===== config.mk =====
export PLATFORM = asap7
export DESIGN_NAME = sgd_dot_scheduler_flat
export DESIGN_NICKNAME = d
export VERILOG_FILES = /design/src/rtl/sgd_dot_scheduler_pkg.sv /design/src/rtl/sgd_dot_scheduler_if.sv /design/src/rtl/sgd_dot_scheduler_arb.sv /design/src/rtl/sgd_dot_scheduler.sv /design/src/flat_wrapper.sv
export SDC_FILE = /design/constraint.sdc
export NUM_CORES = 1
export LEC_CHECK = 0
export ABC_CLOCK_PERIOD_IN_PS = 540
export BUFFER_PORTS_ARGS = -buffer_cell BUFx2_ASAP7_75t_R
export CAP_MARGIN = 10
export CORE_AREA = 2 2 44.4 44.6
export CORNER = TC
export DETAILED_ROUTE_END_ITERATION = 7
export DIE_AREA = 0 0 46.4 46.6
export GPL_ROUTABILITY_DRIVEN = 0
export HOLD_SLACK_MARGIN = 12.0
export SLEW_MARGIN = 20
export SYNTH_ARGS = -nofsm -noshare
export SYNTH_HDL_FRONTEND = slang
export SYNTH_SLANG_ARGS = --single-unit

===== constraint.sdc =====
# times in ps, capacitances in fF
create_clock -name clk -period 540 [get_ports clk]
set_input_delay 0 -clock clk [delete_from_list [all_inputs] [get_ports clk]]
set_output_delay 0 -clock clk [all_outputs]
set_load 10 [all_outputs]

===== src/rtl/sgd_dot_scheduler_pkg.sv =====
`default_nettype none
// +------------------------------------------------------------------------+
// | Package : sgd_sched_pkg                                                |
// | Purpose : Shared types for the dot-product adder-tree scheduler.       |
// |           FSM state encoding, the tag that travels alongside each      |
// |           chunk through the tree, and the datapath word width.         |
// | Ports   : none (package)                                               |
// | Revision: 1.0  initial release                                         |
// +------------------------------------------------------------------------+
package sgd_sched_pkg;

   localparam int DATA_W   = 32;
   // Tag id field is sized for the largest bank count we expect to build;
   // the top truncates it to its own ID_WIDTH on the way out.
   localparam int TAG_ID_W = 8;

   typedef enum logic [1:0] {
      ST_IDLE  = 2'd0,
      ST_RUN   = 2'd1,
      ST_DRAIN = 2'd2
   } sched_state_t;

   typedef struct packed {
      logic                valid;
      logic [TAG_ID_W-1:0] id;
      logic                last;
   } tag_t;

endpackage
`default_nettype wire


===== src/rtl/sgd_dot_scheduler_if.sv =====
`default_nettype none
// +------------------------------------------------------------------------+
// | Interface: sgd_dot_scheduler_if                                        |
// | Purpose  : Bundles the bank request bus, the adder-tree bus and the    |
// |            result bus of the dot-product scheduler.                    |
// | Modports : slave  - the scheduler (accepts bank chunks, drives tree    |
// |                     inputs and results)                                |
// |            master - the surroundings (banks, adder tree, consumer)     |
// | Signals  : req_valid/req_last/req_data/req_ready  bank handshake       |
// |            tree_in/tree_in_valid/tree_out/tree_out_valid  shared tree  |
// |            res_data/res_id/res_valid  completed dot products           |
// | Revision : 1.0  initial release                                        |
// +------------------------------------------------------------------------+
interface sgd_dot_scheduler_if #(
   parameter int NUM_REQ    = 4,
   parameter int ID_WIDTH   = 2,
   parameter int TREE_WIDTH = 8
) ();
   import sgd_sched_pkg::*;

   logic [NUM_REQ-1:0]                             req_valid;
   logic [NUM_REQ-1:0]                             req_last;
   logic [NUM_REQ-1:0][TREE_WIDTH-1:0][DATA_W-1:0] req_data;
   logic [NUM_REQ-1:0]                             req_ready;

   logic [TREE_WIDTH-1:0][DATA_W-1:0]              tree_in;
   logic                                           tree_in_valid;
   logic [DATA_W-1:0]                              tree_out;
   logic                                           tree_out_valid;

   logic [DATA_W-1:0]                              res_data;
   logic [ID_WIDTH-1:0]                            res_id;
   logic                                           res_valid;

   modport slave (
      input  req_valid, req_last, req_data, tree_out, tree_out_valid,
      output req_ready, tree_in, tree_in_valid, res_data, res_id, res_valid
   );

   modport master (
      output req_valid, req_last, req_data, tree_out, tree_out_valid,
      input  req_ready, tree_in, tree_in_valid, res_data, res_id, res_valid
   );

endinterface
`default_nettype wire


===== src/rtl/sgd_dot_scheduler_arb.sv =====
`default_nettype none
// +------------------------------------------------------------------------+
// | Module  : sgd_rr_arbiter                                               |
// | Purpose : Combinational round-robin arbiter. Searches req starting at  |
// |           ptr+1 (wrapping) and grants the first requester found.       |
// | Ports   : req   in  [NUM_REQ]  request vector                          |
// |           ptr   in  ID_WIDTH   last granted index                      |
// |           grant out [NUM_REQ]  one-hot grant, zero if no request       |
// | Revision: 1.0  initial release                                         |
// +------------------------------------------------------------------------+
module sgd_rr_arbiter #(
   parameter int NUM_REQ  = 4,
   parameter int ID_WIDTH = 2
) (
   input  wire logic [NUM_REQ-1:0]  req,
   input  wire logic [ID_WIDTH-1:0] ptr,
   output logic      [NUM_REQ-1:0]  grant
);

   logic [ID_WIDTH-1:0] w_idx;
   logic                w_found;

   // Offsets 1..NUM_REQ visit every bank once, ending on ptr itself, so a
   // lone requester that was just served is still granted again.
   always_comb begin
      grant   = '0;
      w_found = 1'b0;
      w_idx   = '0;
      for (int k = 1; k <= NUM_REQ; k++) begin
         w_idx = ID_WIDTH'((int'(ptr) + k) % NUM_REQ);
         if (!w_found && req[w_idx]) begin
            grant[w_idx] = 1'b1;
            w_found      = 1'b1;
         end
      end
   end

endmodule
`default_nettype wire


===== src/rtl/sgd_dot_scheduler.sv =====
`default_nettype none
// +------------------------------------------------------------------------+
// | Module  : sgd_dot_scheduler                                            |
// | Purpose : Shares one pipelined adder tree among NUM_REQ dot-product    |
// |           banks. Grants one chunk per cycle round-robin, tags it with  |
// |           {valid, id, last}, accumulates the returning tree sums per   |
// |           bank and emits the finished dot product on the last chunk.   |
// | Ports   : clk, rst_n (async, active low)                               |
// |           start  in  pulse IDLE->RUN                                   |
// |           stop   in  pulse RUN->DRAIN (wins over start)                |
// |           busy   out high in RUN/DRAIN                                 |
// |           done   out one-cycle pulse on DRAIN->IDLE                    |
// |           tag_err out sticky: tree_out_valid disagreed with head tag   |
// |           bus    slave modport: bank requests, tree bus, results       |
// | Revision: 1.0  initial release                                         |
// +------------------------------------------------------------------------+
module sgd_dot_scheduler
   import sgd_sched_pkg::*;
#(
   parameter int NUM_REQ      = 4,
   parameter int ID_WIDTH     = 2,
   parameter int TREE_WIDTH   = 8,
   parameter int TREE_LATENCY = 2
) (
   input  wire logic            clk,
   input  wire logic            rst_n,
   input  wire logic            start,
   input  wire logic            stop,
   output logic                 busy,
   output logic                 done,
   output logic                 tag_err,
   sgd_dot_scheduler_if.slave   bus
);

   sched_state_t                      r_state;
   logic                              r_busy;
   logic                              r_done;
   logic [ID_WIDTH-1:0]               r_rr_ptr;
   logic [TREE_WIDTH-1:0][DATA_W-1:0] r_tree_in;
   // r_tag[0] sits alongside tree_in; r_tag[TREE_LATENCY] lines up with
   // tree_out, so the head is TREE_LATENCY stages behind the issue stage.
   tag_t                              r_tag [TREE_LATENCY+1];
   logic [DATA_W-1:0]                 r_acc [NUM_REQ];
   logic [DATA_W-1:0]                 r_res_data;
   logic [ID_WIDTH-1:0]               r_res_id;
   logic                              r_res_valid;
   logic                              r_tag_err;

   logic [NUM_REQ-1:0]                w_grant;
   logic [NUM_REQ-1:0]                w_ready;
   logic                              w_xfer;
   logic [ID_WIDTH-1:0]               w_gnt_id;
   tag_t                              w_issue_tag;
   tag_t                              w_head;
   logic [ID_WIDTH-1:0]               w_head_id;
   logic [DATA_W-1:0]                 w_sum;
   logic                              w_pipe_empty;

   sgd_rr_arbiter #(
      .NUM_REQ  (NUM_REQ),
      .ID_WIDTH (ID_WIDTH)
   ) u_arb (
      .req   (bus.req_valid),
      .ptr   (r_rr_ptr),
      .grant (w_grant)
   );

   // Grants are only exposed while running; IDLE and DRAIN hold them off.
   assign w_ready = (r_state == ST_RUN) ? w_grant : '0;
   assign w_xfer  = |(w_ready & bus.req_valid);

   always_comb begin
      w_gnt_id = '0;
      for (int i = 0; i < NUM_REQ; i++) begin
         if (w_ready[i]) begin
            w_gnt_id = ID_WIDTH'(i);
         end
      end
   end

   always_comb begin
      w_issue_tag       = '0;
      w_issue_tag.valid = w_xfer;
      w_issue_tag.id    = TAG_ID_W'(w_gnt_id);
      w_issue_tag.last  = w_xfer & bus.req_last[w_gnt_id];
   end

   assign w_head    = r_tag[TREE_LATENCY];
   assign w_head_id = ID_WIDTH'(w_head.id);
   // Plain unsigned add gives two's-complement wrap with no saturation.
   assign w_sum     = r_acc[w_head_id] + bus.tree_out;

   always_comb begin
      w_pipe_empty = 1'b1;
      for (int s = 0; s <= TREE_LATENCY; s++) begin
         if (r_tag[s].valid) begin
            w_pipe_empty = 1'b0;
         end
      end
   end

   // Control FSM with registered busy/done.
   always_ff @(posedge clk or negedge rst_n) begin
      if (!rst_n) begin
         r_state <= ST_IDLE;
         r_busy  <= 1'b0;
         r_done  <= 1'b0;
      end else begin
         r_done <= 1'b0;
         case (r_state)
            ST_IDLE: begin
               if (start) begin
                  r_state <= ST_RUN;
                  r_busy  <= 1'b1;
               end
            end
            ST_RUN: begin
               if (stop) begin
                  r_state <= ST_DRAIN;
               end
            end
            ST_DRAIN: begin
               if (w_pipe_empty) begin
                  r_state <= ST_IDLE;
                  r_busy  <= 1'b0;
                  r_done  <= 1'b1;
               end
            end
            default: begin
               r_state <= ST_IDLE;
               r_busy  <= 1'b0;
            end
         endcase
      end
   end

   // Round-robin pointer only moves on an actual transfer.
   always_ff @(posedge clk or negedge rst_n) begin
      if (!rst_n) begin
         r_rr_ptr <= ID_WIDTH'(NUM_REQ - 1);
      end else if (w_xfer) begin
         r_rr_ptr <= w_gnt_id;
      end
   end

   // Issue stage and tag pipeline.
   always_ff @(posedge clk or negedge rst_n) begin
      if (!rst_n) begin
         r_tree_in <= '0;
         for (int s = 0; s <= TREE_LATENCY; s++) begin
            r_tag[s] <= '0;
         end
      end else begin
         if (w_xfer) begin
            r_tree_in <= bus.req_data[w_gnt_id];
         end
         r_tag[0] <= w_issue_tag;
         for (int s = 1; s <= TREE_LATENCY; s++) begin
            r_tag[s] <= r_tag[s-1];
         end
      end
   end

   // Retire: the head tag alone decides what happens to tree_out, so a
   // spurious tree_out_valid only raises tag_err and never disturbs acc.
   always_ff @(posedge clk or negedge rst_n) begin
      if (!rst_n) begin
         for (int b = 0; b < NUM_REQ; b++) begin
            r_acc[b] <= '0;
         end
         r_res_data  <= '0;
         r_res_id    <= '0;
         r_res_valid <= 1'b0;
         r_tag_err   <= 1'b0;
      end else begin
         r_res_valid <= 1'b0;
         if (bus.tree_out_valid != w_head.valid) begin
            r_tag_err <= 1'b1;
         end
         if (w_head.valid) begin
            if (w_head.last) begin
               r_res_data       <= w_sum;
               r_res_id         <= w_head_id;
               r_res_valid      <= 1'b1;
               r_acc[w_head_id] <= '0;
            end else begin
               r_acc[w_head_id] <= w_sum;
            end
         end
      end
   end

   assign bus.req_ready     = w_ready;
   assign bus.tree_in       = r_tree_in;
   assign bus.tree_in_valid = r_tag[0].valid;
   assign bus.res_data      = r_res_data;
   assign bus.res_id        = r_res_id;
   assign bus.res_valid     = r_res_valid;
   assign busy              = r_busy;
   assign done              = r_done;
   assign tag_err           = r_tag_err;

endmodule
`default_nettype wire


===== src/flat_wrapper.sv =====
// flat-port wrapper written by rule: the top's interface ports become plain ports
module sgd_dot_scheduler_flat import sgd_sched_pkg::*;
#(
   parameter int NUM_REQ      = 4,
   parameter int ID_WIDTH     = 2,
   parameter int TREE_WIDTH   = 8,
   parameter int TREE_LATENCY = 2
)
  (clk, rst_n, start, stop, busy, done, tag_err, bus_req_valid, bus_req_last, bus_req_data, bus_tree_out, bus_tree_out_valid, bus_req_ready, bus_tree_in, bus_tree_in_valid, bus_res_data, bus_res_id, bus_res_valid);
  sgd_dot_scheduler_if #(.NUM_REQ(NUM_REQ), .ID_WIDTH(ID_WIDTH), .TREE_WIDTH(TREE_WIDTH)) bus_i ();
  input  wire logic clk;
  input  wire logic rst_n;
  input  wire logic start;
  input  wire logic stop;
  output logic busy;
  output logic done;
  output logic tag_err;
  input wire logic [$bits(bus_i.req_valid)-1:0] bus_req_valid;
  input wire logic [$bits(bus_i.req_last)-1:0] bus_req_last;
  input wire logic [$bits(bus_i.req_data)-1:0] bus_req_data;
  input wire logic [$bits(bus_i.tree_out)-1:0] bus_tree_out;
  input wire logic [$bits(bus_i.tree_out_valid)-1:0] bus_tree_out_valid;
  output wire logic [$bits(bus_i.req_ready)-1:0] bus_req_ready;
  output wire logic [$bits(bus_i.tree_in)-1:0] bus_tree_in;
  output wire logic [$bits(bus_i.tree_in_valid)-1:0] bus_tree_in_valid;
  output wire logic [$bits(bus_i.res_data)-1:0] bus_res_data;
  output wire logic [$bits(bus_i.res_id)-1:0] bus_res_id;
  output wire logic [$bits(bus_i.res_valid)-1:0] bus_res_valid;
  assign bus_i.req_valid = bus_req_valid;
  assign bus_i.req_last = bus_req_last;
  assign bus_i.req_data = bus_req_data;
  assign bus_i.tree_out = bus_tree_out;
  assign bus_i.tree_out_valid = bus_tree_out_valid;
  assign bus_req_ready = bus_i.req_ready;
  assign bus_tree_in = bus_i.tree_in;
  assign bus_tree_in_valid = bus_i.tree_in_valid;
  assign bus_res_data = bus_i.res_data;
  assign bus_res_id = bus_i.res_id;
  assign bus_res_valid = bus_i.res_valid;
  sgd_dot_scheduler #(.NUM_REQ(NUM_REQ), .ID_WIDTH(ID_WIDTH), .TREE_WIDTH(TREE_WIDTH), .TREE_LATENCY(TREE_LATENCY)) u_core (.clk(clk), .rst_n(rst_n), .start(start), .stop(stop), .busy(busy), .done(done), .tag_err(tag_err), .bus(bus_i));
endmodule

==> load_flow_metrics.sql, run 1 <==
INSERT INTO impl_metrics (metric_group, metric, value, unit) VALUES
('outcome', 'run_status', 'complete, but fails checks', ''),
('outcome', 'violations', 'negative setup slack', ''),
('floorplan', 'fp.dieArea', '2160', 'µm²'),
('global_routing', 'grt_overflow_total', '0', ''),
('critical_path', 'worstSetupStartpoint', 'u_core.r_rr_ptr[1]', ''),
('clock_network', 'clock_sinks', '438', ''),
('floorplan', 'start_util', '0.250', ''),
('layout', 'layout.cell_area.non_filler', '757', 'µm²'),
('synthesis', 'synth_sequential_area_ratio', '0.370', ''),
('synthesis', 'yosys_register_bits', '438', ''),
('global_routing', 'grt_max_degree', '121', ''),
('min_path', 'hp-class', 'input pin to flop', ''),
('synthesis', 'synth_cell_type_count', '44', ''),
('layout', 'core_occupancy_in_the_finished_layout', '0.422', ''),
('sta', 'clock.fmax', '1790', 'MHz'),
('sta', 'worst_skew', '14.4', 'ps'),
('clock_network', 'clkSlewWorstSetupHoldPaths', '19', 'ps'),
('critical_path', 'critPathMaxFanout', '90', ''),
('power_and_ir_drop', 'leak_pwr', '584', 'nW'),
('routing', 'route.detailed.vias_per_inst', '7.38', ''),
('sta', 'timing.setup.tns', '-112', 'ps'),
('critical_path', 'crit_type', 'flop to flop', ''),
('layout', 'layout_common_cells', '3,795 x BUFx2, 770 x AO21x1, 438 x DFFASRHQNx1, 438 x TIEHIx1, 386 x INVx1', ''),
('critical_path', 'worst_setup_path_end_kind', 'flop', ''),
('clock_network', 'cts_tree', 'built', ''),
('synthesis', 'netlist.area_leader.share', '0.370', ''),
('layout', 'final_common_cell', 'BUFx2', ''),
('routing', 'route.final.wire_length', '29.7', 'mm'),
('routing', 'avgRoutedWirePerCell', '3.71', 'µm'),
('synthesis', 'synthesis.area_per_instance', '0.127', 'µm²'),
('clock_network', 'clk_latency', '110', 'ps'),
('synthesis', 'post_synth_instance_area', '449', 'µm²'),
('sta', 'finalHoldWorstSlack', '14.1', 'ps'),
('clock_network', 'clk_root_buffer_cell', 'BUFx8', ''),
('power_and_ir_drop', 'power.density_cell_area', '14600', 'nW/µm²'),
('placement', 'place_worst_setup_slack', '48.2', 'ps'),
('placement', 'postPlaceCellArea', '567', 'µm²'),
('job', 'timing.max_cap.violations', '0', ''),
('sta', 'post-route-worst-setup-slack', '-17.7', 'ps'),
('global_routing', 'global_route.usage.total', '0.147', ''),
('clock_network', 'clock_path_buffers', '3', ''),
('synthesis', 'synth_top_area_cell', 'DFFASRHQNx1', ''),
('layout', 'final.fill_count', '8647', ''),
('synthesis', 'postSynth.topFlopCell', 'DFFASRHQNx1', ''),
('floorplan', 'core_area', '1790', 'µm²'),
('min_path', 'timing.hold.worst.start', 'bus_req_data[241]', ''),
('sta', 'share_of_the_clock_period_used_by_the_worst_path', '1.03', ''),
('placement', 'numPortBuffers', '1367', ''),
('layout', 'number_of_nets_in_the_final_layout', '8664', ''),
('layout', 'area_growth_syn_to_fin', '68.8', '%'),
('sta', 'report.final.slew_viol_count', '0', ''),
('floorplan', 'die_x', '46.4', 'µm'),
('routing', 'dr_total_vias', '59200', ''),
('placement', 'dp.final_hpwl', '23.5', 'mm'),
('sta', 'setup_violations', '20', ''),
('sta', 'timing_hold_violations_final', '0', ''),
('critical_path', 'timing.critical_path.required', '635', 'ps'),
('layout', 'multi_input_comb_area', '242', 'µm²'),
('routing', 'drtPass1Iterations', '5', ''),
('synthesis', 'synthesis.instances', '3539', ''),
('sta', 'worst-slew-pin-transition', '283', 'ps'),
('critical_path', 'worst_r2r_startpoint', 'u_core.r_rr_ptr[1]', ''),
('power_and_ir_drop', 'vdd_ir_drop_max', '6420', 'µV'),
('floorplan', 'floorplan.die.height', '46.6', 'µm'),
('layout', 'share_of_post_route_cells_with_drive_strength_above_1', '0.613', ''),
('synthesis', 'post_synthesis_async_set_or_reset_flop_share', '1.00', ''),
('layout', 'antenna_cells', '0', ''),
('clock_network', 'clock_tree.htree_level_count', '1', ''),
('global_routing', 'vias_in_the_first_global_route', '44200', ''),
('routing', 'drt_iter0_markers', '1854', ''),
('layout', 'layout.area.seq', '166', 'µm²'),
('critical_path', 'setup.worst_path.start_class', 'flop', ''),
('sta', 'period_needed', '558', 'ps'),
('floorplan', 'top_level_ports', '1368', ''),
('critical_path', 'crit_arrival', '652', 'ps'),
('global_routing', 'grt_pass1_wl', '36.0', 'mm'),
('clock_network', 'tritoncts.num_buffers', '28', ''),
('routing', 'post-route-drc-count', '0', ''),
('synthesis', 'yosysWarnings', '1', ''),
('synthesis', 'netlist_top_cells_area', 'DFFASRHQNx1 37%, AO21x1 15%, NOR2x1 6.0%', ''),
('floorplan', 'std_cell_rows', '157', ''),
('routing', 'postRouteAntennaNets', '0', ''),
('sta', 'slew_headroom', '0.115', '');
==> layout make-up <==
cell class                 count  area share
timing repair buffer        3901       0.382
multi-input combinational   2400       0.320
sequential                   438       0.219
tie                          438      0.0253
inverter                     388      0.0225
tap                          393      0.0151
clock buffer                  37      0.0134
clock inverter                15     0.00260
==> through the flow <==
| step | power, mW | instances |
|---|---|---|
| 2_1_floorplan | 7.16 | 3976 |
| 3_3_place_gp | 8.67 | 5522 |
| 3_5_place_dp | 8.70 | 5522 |
| 4_1_cts | 10.3 | 6690 |
| 5_1_grt | 11.3 | 8010 |
| 6_report | 11.1 | 8010 |
==> timing repair <==
| item | CTS | global route |
|---|---|---|
| setup buffers | 0 | 5 |
| hold buffers | 1116 | 1313 |
| endpoints found under the hold margin | 860 | 285 |
| endpoints found under the setup margin | 1 | 14 |
==> critical path: stages, from the launching register on <==
cell         delay [ps]
DFFASRHQNx1          78
BUFx3                32
NAND2x1              13
AO21x2               45
AO21x2               43
INVx4                26
BUFx8                52
OA211x2              70
BUFx2                21
AO21x1               26
BUFx2                23
AO21x1               20
BUFx2                19
==> where the power goes <==
group,internal (mW),total [mW],switching [mW]
Combinational,3.61,8.32,4.72
Clock,0.414,0.811,0.397
Sequential,1.61,1.95,0.338
Total,5.63,11.1,5.45
==> cells by family after synthesis <==
| kind of cell | share of synthesized area |
|---|---|
| XOR/XNOR | 0.0172 |
| adder cells (fa/ha/maj) | 0.00673 |
| other | 0.0000975 |
| AND/OR/NAND/NOR | 0.207 |
| buffers and inverters | 0.0904 |
| flip-flops | 0.370 |
| AO/OA/AOI/OAI | 0.308 |
==> registers in the layout (all words and copies together), names as in the netlist, 2 cells and up <==
register and flops:
u_core.r_state 2, u_core.r_tag 11, u_core.r_rr_ptr 2, u_core.r_acc 128, u_core.bus.res_id 2, u_core.bus.tree_in 256, u_core.bus.res_data 32
==> per-layer routing <==
layer  routed length, µm  global-route usage  vias up
M1                     -                   -    20100
M2                  8230               0.278    30500
M3                 12200               0.254     7038
M4                  6540               0.135     1441
M5                  2550              0.0628       58
M6                   120             0.00496       34
M7                    48             0.00112        -
==> final timing paths <==
check | depth (start not counted) | end | slack (ps)
max | 12 | u_core.bus.tree_in[88] | -18
min | 7 | u_core.bus.tree_in[241] | 14
max reg2reg | 12 | u_core.bus.tree_in[88] | -18
min reg2reg | 1 | u_core.r_tag[2] | 41
max in group asynchronous | 8 | u_core.r_rr_ptr[0] | 418
min in group asynchronous | 8 | u_core.bus.tree_in[253] | 27
==> cells in the mapped netlist (2+ instances only) <==
| library cell | count |
|---|---|
| AO22x1 | 5 |
| OAI22x1 | 35 |
| AO31x2 | 19 |
| OR5x1 | 5 |
| AOI211x1 | 4 |
| AO211x2 | 3 |
| AOI221x1 | 3 |
| OR3x1 | 165 |
| INVx1 | 388 |
| AO221x1 | 17 |
| OAI21x1 | 18 |
| AOI21x1 | 25 |
| AND5x1 | 2 |
| AO21x2 | 2 |
| BUFx2 | 297 |
| BUFx6f | 4 |
| AO21x1 | 773 |
| MAJx2 | 23 |
| OA21x2 | 32 |
| AND3x1 | 184 |
| BUFx3 | 7 |
| AND4x1 | 40 |
| OA222x2 | 127 |
| XNOR2x2 | 20 |
| OR2x2 | 25 |
| AND2x2 | 234 |
| BUFx4f | 2 |
| NOR2x1 | 309 |
| OA22x2 | 3 |
| NAND2x1 | 83 |
| OA211x2 | 191 |
| AO32x1 | 16 |
| DFFASRHQNx1 | 438 |
| NAND3x1 | 2 |
| BUFx12f | 2 |
| XOR2x2 | 28 |
(Power assumes the default switching activity.)
==> inputs of run 2 (changes only) <==
--- a/config.mk
+++ b/config.mk
@@ -8,13 +8,15 @@
 export ABC_CLOCK_PERIOD_IN_PS = 540
 export BUFFER_PORTS_ARGS = -buffer_cell BUFx2_ASAP7_75t_R
 export CAP_MARGIN = 10
-export CORE_AREA = 2 2 44.4 44.6
+export CORE_AREA = 2 2 44.3 44.5
 export CORNER = TC
 export DETAILED_ROUTE_END_ITERATION = 7
-export DIE_AREA = 0 0 46.4 46.6
+export DIE_AREA = 0 0 46.3 46.5
 export GPL_ROUTABILITY_DRIVEN = 0
 export HOLD_SLACK_MARGIN = 12.0
 export SLEW_MARGIN = 20
 export SYNTH_ARGS = -nofsm -noshare
 export SYNTH_HDL_FRONTEND = slang
+export SYNTH_HIERARCHICAL = 1
+export SYNTH_MINIMUM_KEEP_SIZE = 0
 export SYNTH_SLANG_ARGS = --single-unit
==> load_flow_metrics.sql, run 2 <==
INSERT INTO impl_metrics (metric_group, metric, value, unit) VALUES
('global_routing', 'vias_in_the_first_global_route', '45100', ''),
('global_routing', 'grt_pass1_wl', '34.8', 'mm'),
('synthesis', 'synth_cell_type_count', '42', ''),
('outcome', 'violations', 'negative hold slack, negative setup slack', ''),
('sta', 'grt_setup_unrepaired', 'yes', ''),
('layout', 'final_cells', '8151', ''),
('sta', 'share_of_the_clock_period_used_by_the_worst_path', '1.07', ''),
('layout', 'layout.area.seq', '166', 'µm²'),
('layout', 'number_of_nets_in_the_final_layout', '8808', ''),
('outcome', 'run_status', 'complete, but fails checks', ''),
('layout', 'final.fill_count', '8140', ''),
('synthesis', 'synthesis.area_per_instance', '0.125', 'µm²'),
('power_and_ir_drop', 'vdd_ir_drop_max', '5230', 'µV'),
('critical_path', 'timing.critical_path.required', '637', 'ps'),
('routing', 'maxUsedRoutingLayer', 'M7', ''),
('clock_network', 'clk_root_buffer_cell', 'BUFx8', ''),
('global_routing', 'global_route.usage.total', '0.140', ''),
('global_routing', 'grt_max_degree', '175', ''),
('sta', 'clock.fmax', '1740', 'MHz'),
('sta', 'report.final.slew_viol_count', '0', ''),
('clock_network', 'clkSlewWorstSetupHoldPaths', '18', 'ps'),
('layout', 'layout.cell_area.non_filler', '768', 'µm²'),
('synthesis', 'post_synthesis_async_set_or_reset_flop_share', '1.00', ''),
('layout', 'largest_reg_flops', '256', ''),
('min_path', 'hp-class', 'input pin to flop', ''),
('clock_network', 'cts_tree', 'built', ''),
('routing', 'route.final.wire_length', '28.7', 'mm'),
('placement', 'place_worst_setup_slack', '-0.961', 'ps'),
('routing', 'route.detailed.vias_per_inst', '7.15', ''),
('job', 'timing.max_cap.violations', '0', ''),
('sta', 'slew_headroom', '0.235', ''),
('placement', 'numPortBuffers', '1367', ''),
('floorplan', 'std_cell_rows', '156', ''),
('layout', 'final_common_cell', 'BUFx2', ''),
('critical_path', 'crit_arrival', '673', 'ps'),
('floorplan', 'top_level_ports', '1368', ''),
('critical_path', 'setup.worst_path.start_class', 'flop', ''),
('routing', 'm3_wirelength', '11.3', 'mm'),
('global_routing', 'grt_overflow_total', '0', ''),
('layout', 'layout_common_cells', '3,860 x BUFx2, 838 x AO21x1, 438 x DFFASRHQNx1, 438 x TIEHIx1, 432 x AND3x1', ''),
('routing', 'route.m4.wl', '6.35', 'mm'),
('power_and_ir_drop', 'design_power_total', '10.3', 'mW'),
('clock_network', 'clock_tree.htree_level_count', '1', ''),
('floorplan', 'floorplan.die.height', '46.5', 'µm'),
('synthesis', 'yosysWarnings', '34', ''),
('synthesis', 'netlist_top_cells_area', 'DFFASRHQNx1 37%, AO21x1 16%, AND3x1 8.3%', ''),
('sta', 'timing.setup.tns', '-677', 'ps'),
('synthesis', 'yosys_register_bits', '438', ''),
('power_and_ir_drop', 'leak_pwr', '632', 'nW'),
('synthesis', 'synth_top_area_cell', 'DFFASRHQNx1', ''),
('sta', 'timing_hold_violations_final', '134', ''),
('critical_path', 'crit_type', 'flop to flop', ''),
('clock_network', 'clock_path_buffers', '3', ''),
('placement', 'place.detailed.instances', '5598', ''),
('sta', 'post-route-worst-setup-slack', '-36.2', 'ps'),
('synthesis', 'post_synth_instance_area', '454', 'µm²'),
('clock_network', 'tritoncts.num_buffers', '29', ''),
('layout', 'multi_input_comb_area', '246', 'µm²'),
('critical_path', 'critPathMaxFanout', '64', ''),
('routing', 'dr_total_vias', '58300', ''),
('placement', 'dp.final_hpwl', '21.8', 'mm'),
('layout', 'core_occupancy_in_the_finished_layout', '0.432', ''),
('clock_network', 'clk_latency', '115', 'ps'),
('floorplan', 'die_x', '46.3', 'µm'),
('synthesis', 'netlist.area_leader.share', '0.366', ''),
('layout', 'antenna_cells', '0', ''),
('sta', 'worst_skew', '16.8', 'ps'),
('placement', 'postPlaceCellArea', '572', 'µm²'),
('clock_network', 'clock_sinks', '438', ''),
('routing', 'postRouteAntennaNets', '0', ''),
('synthesis', 'ys_top_cells_by_count', '840 x AO21x1, 438 x DFFASRHQNx1, 432 x AND3x1, 411 x AND2x2, 400 x INVx1', ''),
('critical_path', 'worst_setup_path_end_kind', 'flop', ''),
('floorplan', 'start_util', '0.255', ''),
('synthesis', 'synth_sequential_area_ratio', '0.366', ''),
('synthesis', 'synthesis.instances', '3622', ''),
('synthesis', 'postSynth.topFlopCell', 'DFFASRHQNx1', ''),
('routing', 'avgRoutedWirePerCell', '3.52', 'µm'),
('sta', 'period_needed', '576', 'ps'),
('sta', 'worst-slew-pin-transition', '245', 'ps'),
('routing', 'wl_m2', '7.96', 'mm'),
('layout', 'area_growth_syn_to_fin', '69.3', '%'),
('synthesis', 'post-synth-top-count-cell', 'AO21x1', ''),
('floorplan', 'core_area', '1780', 'µm²'),
('power_and_ir_drop', 'power.density_cell_area', '13400', 'nW/µm²'),
('routing', 'drt_iter0_markers', '1877', ''),
('floorplan', 'fp.dieArea', '2150', 'µm²'),
('routing', 'post-route-drc-count', '0', ''),
('sta', 'finalHoldWorstSlack', '-24.5', 'ps'),
('layout', 'share_of_post_route_cells_with_drive_strength_above_1', '0.617', ''),
('sta', 'setup_violations', '40', ''),
('routing', 'drtPass1Iterations', '8', '');
-- run 2: cell types whose count changed after synthesis, sizes merged, moves of 26 or more --
cell | previous run | this run
AND2 | 235 | 411
NOR2 | 309 | 56
AO221 | 18 | 172
AO21 | 775 | 841
AND3 | 184 | 432
OA222 | 127 | 0
OR3 | 165 | 26
OA211 | 191 | 159
OAI22 | 35 | 9
-- run 2: critical path, cell delays in order (launching register included) --
cell and delay [ps]:
DFFASRHQNx1 61, INVx2 27, OAI21x1 15, OA211x2 41
INVx1 11, AO21x2 43, NAND2x1 31, BUFx24 38
BUFx24 49, OA211x2 68, BUFx2 21, AO21x1 22
BUFx2 22, AO21x1 20
-- run 2: logic make-up (layout without fill, tap and decap cells) --
kind of cell    Yosys count  count (layout)  synth area share
compound gates         1329            1329             0.313
simple gates           1056            1056             0.205
buf+inv                 724            4425            0.0919
other cells               1             438         0.0000964
fa+ha+maj                23              23           0.00681
xor+xnor                 51              51            0.0181
flops                   438             438             0.366
-- run 2: timing repair --
item	CTS	global route
pin swaps	1	20
hold buffers	1131	1359
endpoints found under the setup margin	3	94
setup buffers	0	5
endpoints found under the hold margin	860	262
cloned	0	2
-- run 2: per-layer routing --
| metal | vias up | global-route usage |
|---|---|---|
| M1 | 20400 | - |
| M2 | 29800 | 0.264 |
| M3 | 6603 | 0.225 |
| M4 | 1380 | 0.136 |
| M5 | 30 | 0.0813 |
| M6 | 8 | 0.00312 |
| M7 | - | 0 |
-- run 2: path summary, 6_finish.rpt --
path	startpoint	endpoint	slack [ps]	depth (start not counted)
min in group asynchronous	rst_n	u_core/r_acc[4]	27	7
worst max register to register	u_core/r_rr_ptr[1]	u_core/bus.tree_in[189]	-36	13
max in group asynchronous	rst_n	u_core/r_rr_ptr[1]	317	8
worst min register to register	u_core/r_tag[22]	u_core/r_tag[12]	33	1
worst max-delay path	u_core/r_rr_ptr[1]	u_core/bus.tree_in[189]	-36	13
worst min-delay path	bus_req_data[372]	u_core/bus.tree_in[116]	-25	6
-- run 2: where the power goes --
part           switching [mW]  internal, mW
registers               0.185          1.53
logic                    4.33          3.39
clock network           0.396         0.429
total                    4.91          5.36
-- run 2: final cells by class --
class | count | area share
inverter | 402 | 0.0232
tap | 391 | 0.0148
timing repair buffer | 3970 | 0.384
clock inverter | 12 | 0.00241
clock buffer | 41 | 0.0140
multi-input combinational | 2459 | 0.320
tie | 438 | 0.0249
sequential | 438 | 0.216
